### src/rtl/bus_seq_engine.sv
// rtl/bus_seq_engine.sv - program-execution core for the bus sequencer
module bus_seq_engine #(
    parameter int DATA_W     = 8,
    parameter int CFG_W      = 4,
    parameter int ADDR_W     = 8,
    parameter int WR_BIT     = 2,
    parameter int WAIT_PRESC = 1
) (
    input  logic                      clk,
    input  logic                      rst,
    input  logic                      start,
    input  logic [ADDR_W-1:0]         start_addr,
    input  logic                      abort,
    input  logic                      resume,
    output logic                      prog_rd_en,
    output logic [ADDR_W-1:0]         prog_addr,
    input  logic [CFG_W+DATA_W:0]     prog_data,
    output logic                      tx_valid,
    input  logic                      tx_ready,
    output logic [DATA_W-1:0]         tx_data,
    output logic [CFG_W-1:0]          tx_cfg,
    input  logic                      rx_valid,
    input  logic [DATA_W-1:0]         rx_data,
    output logic                      busy,
    output logic                      paused,
    output logic                      done,
    output logic                      error,
    output logic [ADDR_W-1:0]         pc
);

    localparam int W       = 1 + CFG_W + DATA_W;
    localparam int PRESC_W = $clog2(WAIT_PRESC + 1);
    localparam int CNT_W   = DATA_W + PRESC_W;

    localparam logic [2:0] OP_WAIT       = 3'd0;
    localparam logic [2:0] OP_COMPARE    = 3'd1;
    localparam logic [2:0] OP_COMP_JMP   = 3'd2;
    localparam logic [2:0] OP_STOP       = 3'd3;
    localparam logic [2:0] OP_PAUSE      = 3'd4;
    localparam logic [2:0] OP_UNCOND_JMP = 3'd5;

    typedef enum logic [2:0] {
        S_IDLE,
        S_FETCH,
        S_DECODE,
        S_XFER,
        S_RXWAIT,
        S_WAIT,
        S_PAUSED
    } state_t;

    state_t              state;
    logic                match;
    logic [DATA_W-1:0]   rx_hist0;
    logic [DATA_W-1:0]   rx_hist1;
    logic [CNT_W-1:0]    wait_cnt;

    // Fields of the word currently returned by the program RAM
    logic                word_is_xfer;
    logic [CFG_W-1:0]    word_cfg;
    logic [DATA_W-1:0]   word_data;
    logic [2:0]          word_op;
    logic                word_flag;

    assign word_is_xfer = prog_data[0];
    assign word_cfg     = prog_data[CFG_W:1];
    assign word_data    = prog_data[W-1:CFG_W+1];
    assign word_op      = prog_data[3:1];
    assign word_flag    = prog_data[4];

    // Jump offset is the data field resized to the address width
    logic [ADDR_W-1:0]   jmp_off;
    generate
        if (DATA_W >= ADDR_W) begin : g_off_trunc
            assign jmp_off = word_data[ADDR_W-1:0];
        end else begin : g_off_ext
            assign jmp_off = {{(ADDR_W-DATA_W){1'b0}}, word_data};
        end
    endgenerate

    logic [ADDR_W-1:0]   pc_inc;
    logic [ADDR_W-1:0]   jmp_target;
    logic [CNT_W-1:0]    wait_total;
    logic                cmp_hit;

    assign pc_inc     = pc + ADDR_W'(1);
    assign jmp_target = word_flag ? (pc - jmp_off) : (pc + jmp_off);
    assign wait_total = CNT_W'(word_data) * CNT_W'(WAIT_PRESC);
    assign cmp_hit    = ((word_flag ? rx_hist0 : rx_hist1) == word_data);

    logic                fetch_req;
    logic [ADDR_W-1:0]   fetch_pc;

    // Decide whether the next cycle is a FETCH and from which address
    always_comb begin
        fetch_req = 1'b0;
        fetch_pc  = pc_inc;
        case (state)
            S_IDLE: begin
                fetch_req = start;
                fetch_pc  = start_addr;
            end
            S_DECODE: begin
                if (!word_is_xfer) begin
                    case (word_op)
                        OP_WAIT:       fetch_req = (wait_total < CNT_W'(2));
                        OP_COMPARE:    fetch_req = 1'b1;
                        OP_COMP_JMP: begin
                            fetch_req = 1'b1;
                            fetch_pc  = match ? jmp_target : pc_inc;
                        end
                        OP_UNCOND_JMP: begin
                            fetch_req = 1'b1;
                            fetch_pc  = jmp_target;
                        end
                        default:       fetch_req = 1'b0;
                    endcase
                end
            end
            S_XFER:   fetch_req = tx_ready && tx_cfg[WR_BIT];
            S_RXWAIT: fetch_req = rx_valid;
            S_WAIT:   fetch_req = (wait_cnt == '0);
            S_PAUSED: begin
                fetch_req = resume;
                fetch_pc  = pc;
            end
            default:  fetch_req = 1'b0;
        endcase
    end

    // Sequencer state machine with registered outputs
    always_ff @(posedge clk) begin
        if (rst) begin
            state      <= S_IDLE;
            prog_rd_en <= 1'b0;
            prog_addr  <= '0;
            pc         <= '0;
            tx_valid   <= 1'b0;
            tx_data    <= '0;
            tx_cfg     <= '0;
            busy       <= 1'b0;
            paused     <= 1'b0;
            done       <= 1'b0;
            error      <= 1'b0;
            match      <= 1'b0;
            rx_hist0   <= '0;
            rx_hist1   <= '0;
            wait_cnt   <= '0;
        end else begin
            done       <= 1'b0;
            prog_rd_en <= 1'b0;
            if (abort) begin
                state    <= S_IDLE;
                busy     <= 1'b0;
                paused   <= 1'b0;
                tx_valid <= 1'b0;
            end else begin
                case (state)
                    S_IDLE: begin
                        if (start) begin
                            error <= 1'b0;
                            busy  <= 1'b1;
                        end
                    end
                    S_FETCH: state <= S_DECODE;
                    S_DECODE: begin
                        if (word_is_xfer) begin
                            tx_valid <= 1'b1;
                            tx_data  <= word_data;
                            tx_cfg   <= word_cfg;
                            state    <= S_XFER;
                        end else begin
                            case (word_op)
                                OP_WAIT: begin
                                    wait_cnt <= wait_total - CNT_W'(2);
                                    state    <= S_WAIT;
                                end
                                OP_COMPARE:    match <= cmp_hit;
                                OP_COMP_JMP:   ;
                                OP_UNCOND_JMP: ;
                                OP_STOP: begin
                                    done  <= 1'b1;
                                    busy  <= 1'b0;
                                    state <= S_IDLE;
                                end
                                OP_PAUSE: begin
                                    pc     <= pc_inc;
                                    paused <= 1'b1;
                                    state  <= S_PAUSED;
                                end
                                default: begin
                                    error <= 1'b1;
                                    done  <= 1'b1;
                                    busy  <= 1'b0;
                                    state <= S_IDLE;
                                end
                            endcase
                        end
                    end
                    S_XFER: begin
                        if (tx_ready) begin
                            tx_valid <= 1'b0;
                            if (!tx_cfg[WR_BIT]) begin
                                state <= S_RXWAIT;
                            end
                        end
                    end
                    S_RXWAIT: begin
                        if (rx_valid) begin
                            rx_hist1 <= rx_hist0;
                            rx_hist0 <= rx_data;
                        end
                    end
                    S_WAIT: begin
                        if (wait_cnt != '0) begin
                            wait_cnt <= wait_cnt - CNT_W'(1);
                        end
                    end
                    S_PAUSED: begin
                        if (resume) begin
                            paused <= 1'b0;
                        end
                    end
                    default: state <= S_IDLE;
                endcase

                // Any path that continues execution lands in FETCH here
                if (fetch_req) begin
                    state      <= S_FETCH;
                    pc         <= fetch_pc;
                    prog_addr  <= fetch_pc;
                    prog_rd_en <= 1'b1;
                end
            end
        end
    end

endmodule

### config.mk
export PLATFORM = ihp-sg13g2
export DESIGN_NAME = bus_seq_engine
export DESIGN_NICKNAME = d
export VERILOG_FILES = /design/src/rtl/bus_seq_engine.sv
export SDC_FILE = /design/constraint.sdc
export NUM_CORES = 1
export LEC_CHECK = 0
export BUFFER_PORTS_ARGS = -buffer_cell sg13g2_buf_4
export CORE_MARGIN = 20
export CORE_UTILIZATION = 59
export CTS_CLUSTER_SIZE = 8
export DETAILED_ROUTE_END_ITERATION = 12
export GPL_TIMING_DRIVEN = 0
export PLACE_DENSITY = 0.83
export SYNTH_ARGS = -nofsm -noshare
export SYNTH_HDL_FRONTEND = slang
export SYNTH_SLANG_ARGS = --single-unit
### constraint.sdc
create_clock -name clk -period 2.05 [get_ports clk]
set_clock_uncertainty 0.15 [all_clocks]
set_input_delay 0.1025 -clock clk [delete_from_list [all_inputs] [get_ports clk]]
set_output_delay 0.1025 -clock clk [all_outputs]
set_load 0.01 [all_outputs]
==> summary.md, run 1 <==
| Metric | Value |
|---|---|
| Num Clock Sinks | `between 60 and 70` |
| Worst slew margin | `82.9%` |
| Post-synthesis instance total | `about 600` |
| Mapped cell area | `8120 µm²` |
| Gr ovfl total | `0` |
| DR iter-0 viols | `470` |
| # setup viols final | `3` |
| CTS tree | `done` |
| CP endpoint kind | `flip-flop` |
| Synth unique cells | `32` |
| CP Max Fanout | `7` |
| Vias in the first global route | `4890` |
| DR top layer | `Metal5` |
| Mux share of post-synthesis cell area | `2.23%` |
| Area of the multi-input gates | `4470 µm²` |
| DR WL/cell | `~26 µm` |
| Status | `finished, violations left` |
| Compound-Gate Fraction of Synth Area | `18.6%` |
| Metal4 routed WL | `3040 µm` |
| Full die area | `24700 µm²` |
| Slew Limit Fails | `0` |
| Die X | `about 160 µm` |
| Setup Crit Path Kind | `flip-flop to flip-flop` |
| Xor/xnor share of the synthesized area | `under 10%` |
| Fillcell total | `541` |
| Clock Path Buffers | `2` |
| I/O Pins | `70` |
| Synth Register Bits | `63` |
| Setup tns final | `-0.0379 ns` |
| Max-fanout violation count | `1` |
| Detail Placement HPWL | `16000 µm` |
| Post-synthesis simple-gate area fraction | `27.6%` |
| Largest net degree at the start of global routing | `17` |
| Most frequent cell after synthesis | `nand2_1` |
| Die height | `157 µm` |
| Core box area | `13300 µm²` |
| Share of the synthesized area in the top cell type | `38.0%` |
| Largest stage delay on the critical path | `0.21 ns` |
| Vias per inst | `6.40` |
| RSZ-0062 raised after global routing | `yes` |
| GP Congestion | `0.492` |
| WL final | `approximately 22000 µm` |
| Worst-Margin Slew | `0.430 ns` |
| WL Metal2 | `10300 µm` |
| Synth area leader | `dfrbpq_1` |
| Crit path DAT | `2.12 ns` |
| Clock Latency Late Sink | `roughly 0.33 ns` |
| CP Launch Type | `flip-flop` |
| Ys Warns | `1` |
| Largest cells by area after synthesis | `dfrbpq_1 38%, a21oi_1 9.5%, nand2_1 8.1%, nor2_1 4.3%, o21ai_1 4.1%` |
| Initial Util | `approximately 61%` |
| Main combinational cell family by area after synthesis | `simple AND/OR/NAND/NOR gates` |
| CTS Root Cell | `buf_4` |
| First-pass GRT wire length | `between 30000 and 40000 µm` |
| FMAX | `approximately 480 MHz` |
| Power Dens Cells | `roughly 280 nW/µm²` |
| Fin util | `around 83%` |
| WP data required | `2.10 ns` |
| TAP cells | `0` |
| Diode count | `0` |
| Max-cap violations | `0` |
| Initial antenna violation count | `0` |
| Total CTS buffers | `17` |
| Final Hold Fails | `0` |
| Final nets | `871` |
| Share of layout cells above drive strength 1 | `15.1%` |
| Total track usage | `a little under an eighth` |
| Storage element area | `3090 µm²` |
| Area Overhead vs Synth | `35.2%` |
| Final worst slack | `-0.0201 ns` |
| Crit path cell chain | `buf_16 > and2_2 > nor4_2 > a221oi_1 > a221oi_1 > buf_2 > buf_1 > a221oi_1 > or3_1 > a21o_1 > a221oi_1 > a21oi_1` |
| Avg Inst Size Synth | `13.7 µm²` |
| Worst Hold Class | `primary input to flip-flop` |
| Pre-Repair DR Iteration Count | `4` |
| VDD IR-drop max | `5.96 mV` |
| Metal3 Wirelength | `about 8500 µm` |
| Vias | `~5300` |
| Row count | `30` |
| Leakage | `around 220 nW` |
| H-tree depth | `4` |
| Failing checks | `fanout limit, setup timing` |
| Register area share after synthesis | `approximately two fifths` |
| CP dominant cell by count | `a221oi_1` |
| I/O Buffers | `58` |
| CP max-delay cell | `dfrbpq_2` |
| Tmin final | `2.07 ns` |
| Synth Flop Type | `dfrbpq_1` |
| Detail Route Antenna Nets | `0` |
| Commonest cells post-synth | `91 x nand2_1, 85 x a21oi_1, 63 x dfrbpq_1` |
| Clock-pin slew on the worst setup and hold paths | `0.03 ns` |
| Residual DRC | `0` |
| Fin crit share | `101%` |
==> sequential cells by signal (all words and copies together), names as in the netlist, 3 cells and up <==
signal / flops
state: 3
tx_cfg: 4
pc: 8
rx_hist0: 8
wait_cnt: 9
rx_hist1: 8
prog_addr: 8
tx_data: 8
==> cells in the final DEF (no fill, tap or decap), types with 2 or more instances in the layout <==
cell,count
buf_8,19
a21oi_2,2
dfrbpq_1,59
a22oi_1,12
inv_1,20
or2_1,7
buf_4,67
nand4_1,3
xnor2_1,22
mux2_1,10
nor2_2,2
xor2_1,11
a221oi_1,12
nor3_1,29
nor2b_1,6
nand2b_1,10
dfrbpq_2,4
nand3b_1,2
buf_2,17
buf_1,96
a21oi_1,83
tiehi,63
dlygate4sd3_1,32
or4_1,3
or3_1,6
nor4_1,5
o21ai_1,37
a21o_1,8
and3_1,3
nor2_1,46
nand3_1,20
nor4_2,7
and2_1,12
nand2_1,90
==> path summary, 6_finish.rpt <==
check,startpoint,to,slack [ns],cells past startpoint
setup reg to reg,pc[0],prog_addr[5],-0.02,12
hold / removal,prog_data[0],tx_valid,0.02,5
hold reg to reg,tx_data[7],tx_data[7],0.15,2
setup / recovery,pc[0],prog_addr[5],-0.02,12
==> worst max-delay path: cells and delay by family, from the launching register on <==
family                 cells  cell delay [ns]
and+or+nand+nor            3             0.48
DFF                        1             0.21
AOI/OAI and AO/OA          6             0.79
buffers and inverters      3             0.31
==> area by class of cell <==
type | instances | area share (%)
plain buffers | 51 | 4.20
clock buffers | 17 | 3.57
clock inverters | 1 | 0.0496
inverters | 20 | 1.01
multi-input cells | 455 | 40.7
flip-flops and latches | 63 | 28.2
tie cells | 63 | 4.16
repair buffers | 164 | 18.1
==> cells by family after synthesis <==
group                     after synthesis
and+or+nand+nor                       258
other                                   1
DFF                                    63
AOI/OAI and AO/OA                     154
buffers and inverters                  74
muxes                                  10
xor gates and xnor gates               33
==> metrics by stage <==
stage	setup slack [ns]	power, mW	instance area (µm²)	hold slack (ns)	std cells
after global routing	-0.0958	3.19	11000	0.0212	834
after global placement	-0.00474	2.04	9410	0.122	713
final	-0.0201	3.10	11000	0.0173	834
after floorplan	0.200	1.94	8570	0.0377	655
after CTS	0.000768	3.08	10700	0.00330	804
after detailed placement	-0.436	2.07	9650	0.123	746
==> metal layers <==
metal	GRT usage [%]	vias up
Metal5	0	-
Metal3	16.2	431
Metal4	1.99	2
Metal2	30.1	2397
Metal1	-	2509
==> what timing repair did <==
item / 4_1_cts / 5_1_grt
hold buffers: 32 / 0
pin swaps: 10 / 21
setup buffers: 9 / 33
endpoints found under the setup margin: 14 / 21
resized for setup: 11 / 23
endpoints found under the hold margin: 42 / 0
==> power breakdown <==
part           switching (mW)  internal, mW  total (mW)
clock                   0.366         0.589       0.955
combinational           0.233         0.204       0.437
sequential             0.0123          1.69        1.71
(Power assumes the default switching activity.)
==> inputs of run 2 (changes only) <==
--- a/config.mk
+++ b/config.mk
@@ -12,6 +12,8 @@
 export DETAILED_ROUTE_END_ITERATION = 12
 export GPL_TIMING_DRIVEN = 0
 export PLACE_DENSITY = 0.83
+export SKIP_LAST_GASP = 1
 export SYNTH_ARGS = -nofsm -noshare
 export SYNTH_HDL_FRONTEND = slang
 export SYNTH_SLANG_ARGS = --single-unit
+export TNS_END_PERCENT = 10
==> constraint.sdc (replaced) <==
create_clock -name clk -period 2.05 [get_ports clk]
set_clock_uncertainty 0.15 [all_clocks]
set_input_delay 0.41 -clock clk [delete_from_list [all_inputs] [get_ports clk]]
set_output_delay 0.41 -clock clk [all_outputs]
set_load 0.01 [all_outputs]
==> run 2 against run 1 <==
Net effect:
- the flow still finishes with violations (fanout limit, setup timing)
- global-route usage shrank 0.44 points
- critical path type is now primary input to flip-flop
- fmax shrank 1.7%
- largest power group unchanged
- via count shrank 4.6%
- sequential power is essentially flat
- core utilization shrank 4.5 points
- critical endpoint is now pc[2]
==> summary.md, run 2 (synthesis results as in run 1) <==
| Metric | Value |
|---|---|
| Status | `finished, violations left` |
| Failing checks | `fanout limit, setup timing` |
| Fin crit share | `103%` |
| Final worst slack | `-0.0570 ns` |
| Biggest register | `wait_cnt` |
| Clock Latency Late Sink | `approximately 0.33 ns` |
| Hold_ws | `roughly 0.094 ns` |
| Worst-Margin Slew | `0.428 ns` |
| I/O Pins | `70` |
| Crit path cell chain | `buf_4 > buf_2 > buf_2 > nand2b_1 > a221oi_1 > buf_1 > buf_1 > buf_1 > buf_1 > buf_1 > buf_1 > buf_1 > buf_1 > buf_1 > xnor2_1 > a22oi_1 > a21oi_1 > o21ai_1 > a21oi_1` |
| Largest stage delay on the critical path | `0.19 ns` |
| Sw frac | `roughly 20%` |
| Crit path DAT | `2.17 ns` |
| Largest net degree at the start of global routing | `17` |
| H-tree depth | `4` |
| Setup Crit Path Kind | `primary input to flip-flop` |
| CP Launch Type | `primary input` |
| CP max-delay cell | `a221oi_1` |
| Hold depth | `2` |
| CTS tree | `done` |
| Most common cell after layout, fill and taps aside | `buf_1` |
| Full die area | `approximately 25000 µm²` |
| Gr ovfl total | `0` |
| Final Hold Fails | `0` |
| TAP cells | `0` |
| Clock-pin slew on the worst setup and hold paths | `0.04 ns` |
| Worst Hold End | `paused` |
| CP dominant cell by count | `buf_1` |
| Worst R2R Setup Slack | `-0.03 ns` |
| DR WL/cell | `26.2 µm` |
| Residual DRC | `0` |
| Share of layout cells above drive strength 1 | `roughly 15%` |
| Leakage | `243 nW` |
| # setup viols final | `2` |
| Sequential cell fraction of total power | `55.8%` |
| Area Overhead vs Synth | `27.9%` |
| GP Congestion | `0.492` |
| CP Max Fanout | `8` |
| Slew Limit Fails | `0` |
| Placed cell area | `9650 µm²` |
| Total CTS buffers | `17` |
| Int Power | `approximately 2.4 mW` |
| First-pass GRT wire length | `30900 µm` |
| Total track usage | `11.2%` |
| Initial antenna violation count | `0` |
| Max-fanout violation count | `1` |
| Gate power share | `12.8%` |
| I/O Buffers | `58` |
| Net Sw Power | `0.604 mW` |
| RSZ-0062 raised after global routing | `yes` |
| Die height | `157 µm` |
| Worst slew margin | `82.9%` |
| Initial Util | `61.1%` |
| Reg2Reg Depth | `19` |
| Diode count | `0` |
| Vias per inst | `6.40` |
| Row count | `30` |
| Core box area | `around 13000 µm²` |
| WL final | `20800 µm` |
| Tmin final | `2.11 ns` |
| Power Total | `~3.1 mW` |
| Final nets | `833` |
| Clock share of power | `31.3%` |
| FMAX | `between 400 and 500 MHz` |
| Fin area | `10400 µm²` |
| CP endpoint kind | `flip-flop` |
| Max FFs per register | `9` |
| WP data required | `2.11 ns` |
| Most frequent cells in the layout | `91 x buf_1, 90 x nand2_1, 85 x a21oi_1` |
| Worst Hold Class | `primary input to flip-flop` |
| VDD IR-drop max | `4.08 mV` |
| Die X | `157 µm` |
| CTS Root Cell | `buf_4` |
| Detail Placement HPWL | `16000 µm` |
| Fin util | `between 70% and 80%` |
| Reg-to-Reg End | `pc[2]` |
| Vias | `5096` |
| Num Clock Sinks | `63` |
| DR iter-0 viols | `416` |
| Hold path startpoint | `resume` |
| Pre-Repair DR Iteration Count | `4` |
| Power Dens Cells | `just under 300 nW/µm²` |
| Clock Path Buffers | `2` |
| Max-cap violations | `0` |
| Detail Route Antenna Nets | `0` |
| Vias in the first global route | `4736` |
| Reg2reg start | `pc[0]` |
-- run 2: cell count changes in the layout (fill, tap and decap cells not counted), moves of 2 or more --
cell / before / now
dlygate4sd3_1: 32 / 0
a21oi_2: 2 / 0
buf_8: 19 / 21
buf_4: 67 / 65
buf_1: 96 / 91
a21oi_1: 83 / 85
-- run 2: power groups by stage --
stage	Clock (mW)	Sequential (mW)	Combinational, mW
CTS	0.973	1.70	0.361
finish	0.957	1.70	0.391
global placement	0	1.72	0.325
detailed placement	0	1.72	0.349
floorplan	0	1.72	0.218
global route	1.02	1.71	0.419
-- run 2: worst max path at each step --
stage | from | end | slack (ns) | cells past startpoint
2_1_floorplan | prog_data[5] | pc[6] | 0.05 | 11
3_3_place_gp | prog_data[6] | prog_addr[7] | -0.31 | 11
3_5_place_dp | prog_data[6] | pc[7] | -0.74 | 13
4_1_cts | prog_data[6] | pc[7] | -0.002 | 13
5_1_grt | prog_data[4] | pc[2] | -0.13 | 19
6_report | prog_data[4] | pc[2] | -0.06 | 19
-- run 2: cell type report --
cell class	count	area, µm²
timing repair buffer	125	1380
buffer	52	483
tie	63	457
sequential	63	3090
multi-input combinational	455	4470
inverter	20	111
clock buffer	17	392
fill	608	2900
clock inverter	1	5.44
-- run 2: worst max-delay path, delay by kind of cell --
kind,cells,cell delay (ns)
AO/OA/AOI/OAI,5,0.60
AND/OR/NAND/NOR,1,0.12
XOR/XNOR,1,0.10
buffers and inverters,12,0.95
-- run 2: stage by stage --
step / setup TNS, ns / cells / worst slack [ns]
after detailed placement: -9.04 / 746 / -0.744
after CTS: -0.00232 / 775 / -0.00232
after global routing: -0.564 / 796 / -0.125
final: -0.0606 / 796 / -0.0570
after floorplan: 0 / 655 / 0.0499
after global placement: -3.36 / 713 / -0.312
-- run 2: metal layers --
metal / global-route usage [%] / part of all wire, % / wire (µm) / up-vias
Metal2: 28.9 / 49 / 10200 / 2293
Metal3: 15.8 / 39 / 8130 / 366
Metal5: 0 / 0.072 / 15 / -
Metal4: 1.76 / 12 / 2450 / 10
Metal1: - / - / - / 2427
-- run 2: timing repair --
| item | in CTS | in global routing |
|---|---|---|
| setup buffers | 12 | 22 |
| gates resized for setup | 13 | 15 |
| setup endpoints to repair | 15 | 20 |
| hold buffers | 0 | 0 |
| pin swaps | 13 | 15 |
==> inputs of run 3 (changes only) <==
--- a/config.mk
+++ b/config.mk
@@ -7,11 +7,10 @@
 export LEC_CHECK = 0
 export BUFFER_PORTS_ARGS = -buffer_cell sg13g2_buf_4
 export CORE_MARGIN = 20
-export CORE_UTILIZATION = 59
+export CORE_UTILIZATION = 63
 export CTS_CLUSTER_SIZE = 8
 export DETAILED_ROUTE_END_ITERATION = 12
-export GPL_TIMING_DRIVEN = 0
-export PLACE_DENSITY = 0.83
+export PLACE_DENSITY = 0.88
 export SKIP_LAST_GASP = 1
 export SYNTH_ARGS = -nofsm -noshare
 export SYNTH_HDL_FRONTEND = slang
==> constraint.sdc (replaced) <==
create_clock -name clk -period 2.5 [get_ports clk]
set_clock_uncertainty 0.15 [all_clocks]
set_input_delay 0.5 -clock clk [delete_from_list [all_inputs] [get_ports clk]]
set_output_delay 0.5 -clock clk [all_outputs]
set_load 0.01 [all_outputs]
==> run 3 against run 2 <==
Net effect:
- the flow finishes with violations (fanout limit)
- worst hold slack improved by 0.056 ns
- core utilization up 0.79 points
- via count decreased by 7.4%
- first-iteration DRC count decreased by 12%
- sequential share of layout area up 1.7 points
- global-route usage down 0.35 points
- worst setup slack better by 0.39 ns
- non-clock buffer count shrank 61
- total power decreased by 20%
- sequential power is 18% lower
- largest cell class unchanged
==> summary.md, run 3 (synthesis results as in run 1) <==
| Metric | Value |
|---|---|
| Place WS | `0.0296 ns` |
| Crit path cell chain | `buf_4 > buf_1 > nor3_1 > a21oi_1 > xnor2_1 > and2_1 > a21o_1 > nor4_2 > or4_1 > nand4_1 > o21ai_1` |
| Final worst slack | `0.334 ns` |
| Core box area | `12400 µm²` |
| Worst Hold End | `prog_addr[0]` |
| Hold path startpoint | `prog_addr[0]` |
| RSZ-0062 raised after global routing | `no` |
| Total track usage | `a little over a tenth` |
| Crit path DAT | `2.21 ns` |
| Area Overhead vs Synth | `20.8%` |
| Residual DRC | `0` |
| WP depth | `11` |
| Clock Latency Late Sink | `0.33 ns` |
| Max-fanout violation count | `1` |
| Worst R2R Setup Slack | `0.38 ns` |
| Slew Limit Fails | `0` |
| Die height | `154 µm` |
| Share of layout cells above drive strength 1 | `between 10 and 15%` |
| Biggest register | `wait_cnt` |
| Power Total | `2.45 mW` |
| H-tree depth | `4` |
| TAP cells | `0` |
| Reg-to-Reg End | `prog_addr[7]` |
| Placed cell count | `717` |
| Final Hold Fails | `0` |
| Diode count | `0` |
| WL final | `18500 µm` |
| # setup viols final | `0` |
| Hold depth | `2` |
| Max-cap violations | `0` |
| WP data required | `2.55 ns` |
| Pre-Repair DR Iteration Count | `4` |
| Delay-heaviest family, CP | `simple AND/OR/NAND/NOR gates` |
| Reg2Reg Depth | `9` |
| First-pass GRT wire length | `approximately 30000 µm` |
| Reg2reg start | `pc[0]` |
| Fin crit share | `86.6%` |
| Num Clock Sinks | `63` |
| GP Congestion | `0.511` |
| Post-cts hold buffer count | `0` |
| Status | `finished, violations left` |
| CP Max Fanout | `7` |
| CP max-delay cell | `nor4_2` |
| Initial Util | `65.4%` |
| Worst slew margin | `between 70% and 80%` |
| Vias | `about 4700` |
| CP endpoint kind | `flip-flop` |
| I/O Buffers | `69` |
| VDD IR-drop max | `roughly 3.7 mV` |
| Storage element area | `~3100 µm²` |
| Setup Crit Path Kind | `primary input to flip-flop` |
| Largest stage delay on the critical path | `0.27 ns` |
| CP Launch Type | `primary input` |
| CP bufs+invs | `2` |
| Setup tns final | `0 ns` |
| Most common cell after layout, fill and taps aside | `nand2_1` |
| Final nets | `772` |
| Worst Hold Class | `flip-flop to flip-flop` |
| I/O Pins | `70` |
| Largest net degree at the start of global routing | `17` |
| Row count | `29` |
| Initial antenna violation count | `0` |
| Clock Path Buffers | `2` |
| FMAX | `462 MHz` |
| Leakage | `231 nW` |
| Vias in the first global route | `4524` |
| Fillcell total | `521` |
| Full die area | `23600 µm²` |
| Failing checks | `fanout limit` |
| Area of the multi-input gates | `4410 µm²` |
| Gr ovfl total | `0` |
| Detail Placement HPWL | `roughly 15000 µm` |
| Die X | `approximately 150 µm` |
| Fin util | `79.0%` |
| Setup bufs post-CTS | `0` |
| Post-Layout Cell Count | `~740` |
| Clock-pin slew on the worst setup and hold paths | `0.03 ns` |
| CTS resizes | `0` |
| CTS Root Cell | `buf_4` |
| Most frequent cells in the layout | `91 x nand2_1, 85 x a21oi_1, 70 x buf_4` |
| DR iter-0 viols | `365` |
| Detail Route Antenna Nets | `0` |
| CTS tree | `done` |
| Power Dens Cells | `250 nW/µm²` |
| Worst-Margin Slew | `0.502 ns` |
| Tmin final | `2.17 ns` |
| Total CTS buffers | `17` |
| Max FFs per register | `9` |
| DR WL/cell | `25.2 µm` |
| Vias per inst | `6.42` |
run 3: cell count changes in the layout (fill, tap and decap cells not counted), moves of 2 or more:
cell / change
nor4_1: +2
nor2_1: +2
nor3_1: +2
nor3_2: -2
buf_8: -5
nor2_2: -2
buf_1: -46
dfrbpq_2: -3
nor4_2: -2
buf_2: -15
dfrbpq_1: +3
buf_4: +5
run 3: how the worst max path moves through the flow:
stage	start	endpoint
3_5_place_dp	prog_data[6]	pc[7]
6_report	prog_data[6]	prog_addr[7]
3_3_place_gp	prog_data[6]	pc[6]
4_1_cts	prog_data[6]	pc[7]
2_1_floorplan	prog_data[5]	pc[6]
5_1_grt	pc[0]	pc[7]
run 3: worst register-to-register path: cells and delay by family (launching register included):
family	cells	stage delay, ns
AOI/OAI and AO/OA	4	0.66
DFF	1	0.24
and+or+nand+nor	5	0.95
run 3: per-layer routing:
metal | GRT usage, % | vias to the layer above | wire [µm]
Metal1 | - | 2314 | -
Metal2 | 27.9 | 2125 | 9230
Metal3 | 15.5 | 273 | 7510
Metal4 | 1.57 | 8 | 1710
Metal5 | 0 | - | 51
run 3: cell type report:
| class | instances | area share, % |
|---|---|---|
| sequential | 63 | 31.5 |
| inverter | 20 | 1.13 |
| timing repair buffer | 116 | 13.7 |
| tie | 63 | 4.66 |
| multi-input combinational | 455 | 45.0 |
| clock buffer | 17 | 4.00 |
| clock inverter | 1 | 0.0555 |
run 3: power by group:
| group | internal, mW | switching (mW) | total, mW |
|---|---|---|---|
| logic | 0.118 | 0.158 | 0.275 |
| registers | 1.39 | 0.0149 | 1.40 |
| clock network | 0.483 | 0.291 | 0.774 |
| total | 1.99 | 0.464 | 2.45 |
run 3: per-stage QoR:
step	hold slack, ns	cell area, µm²
finish	0.150	9810
detailed placement	0.141	9410
global route	0.165	9810
floorplan	0.127	8570
CTS	0.151	9810
global placement	0.135	9410
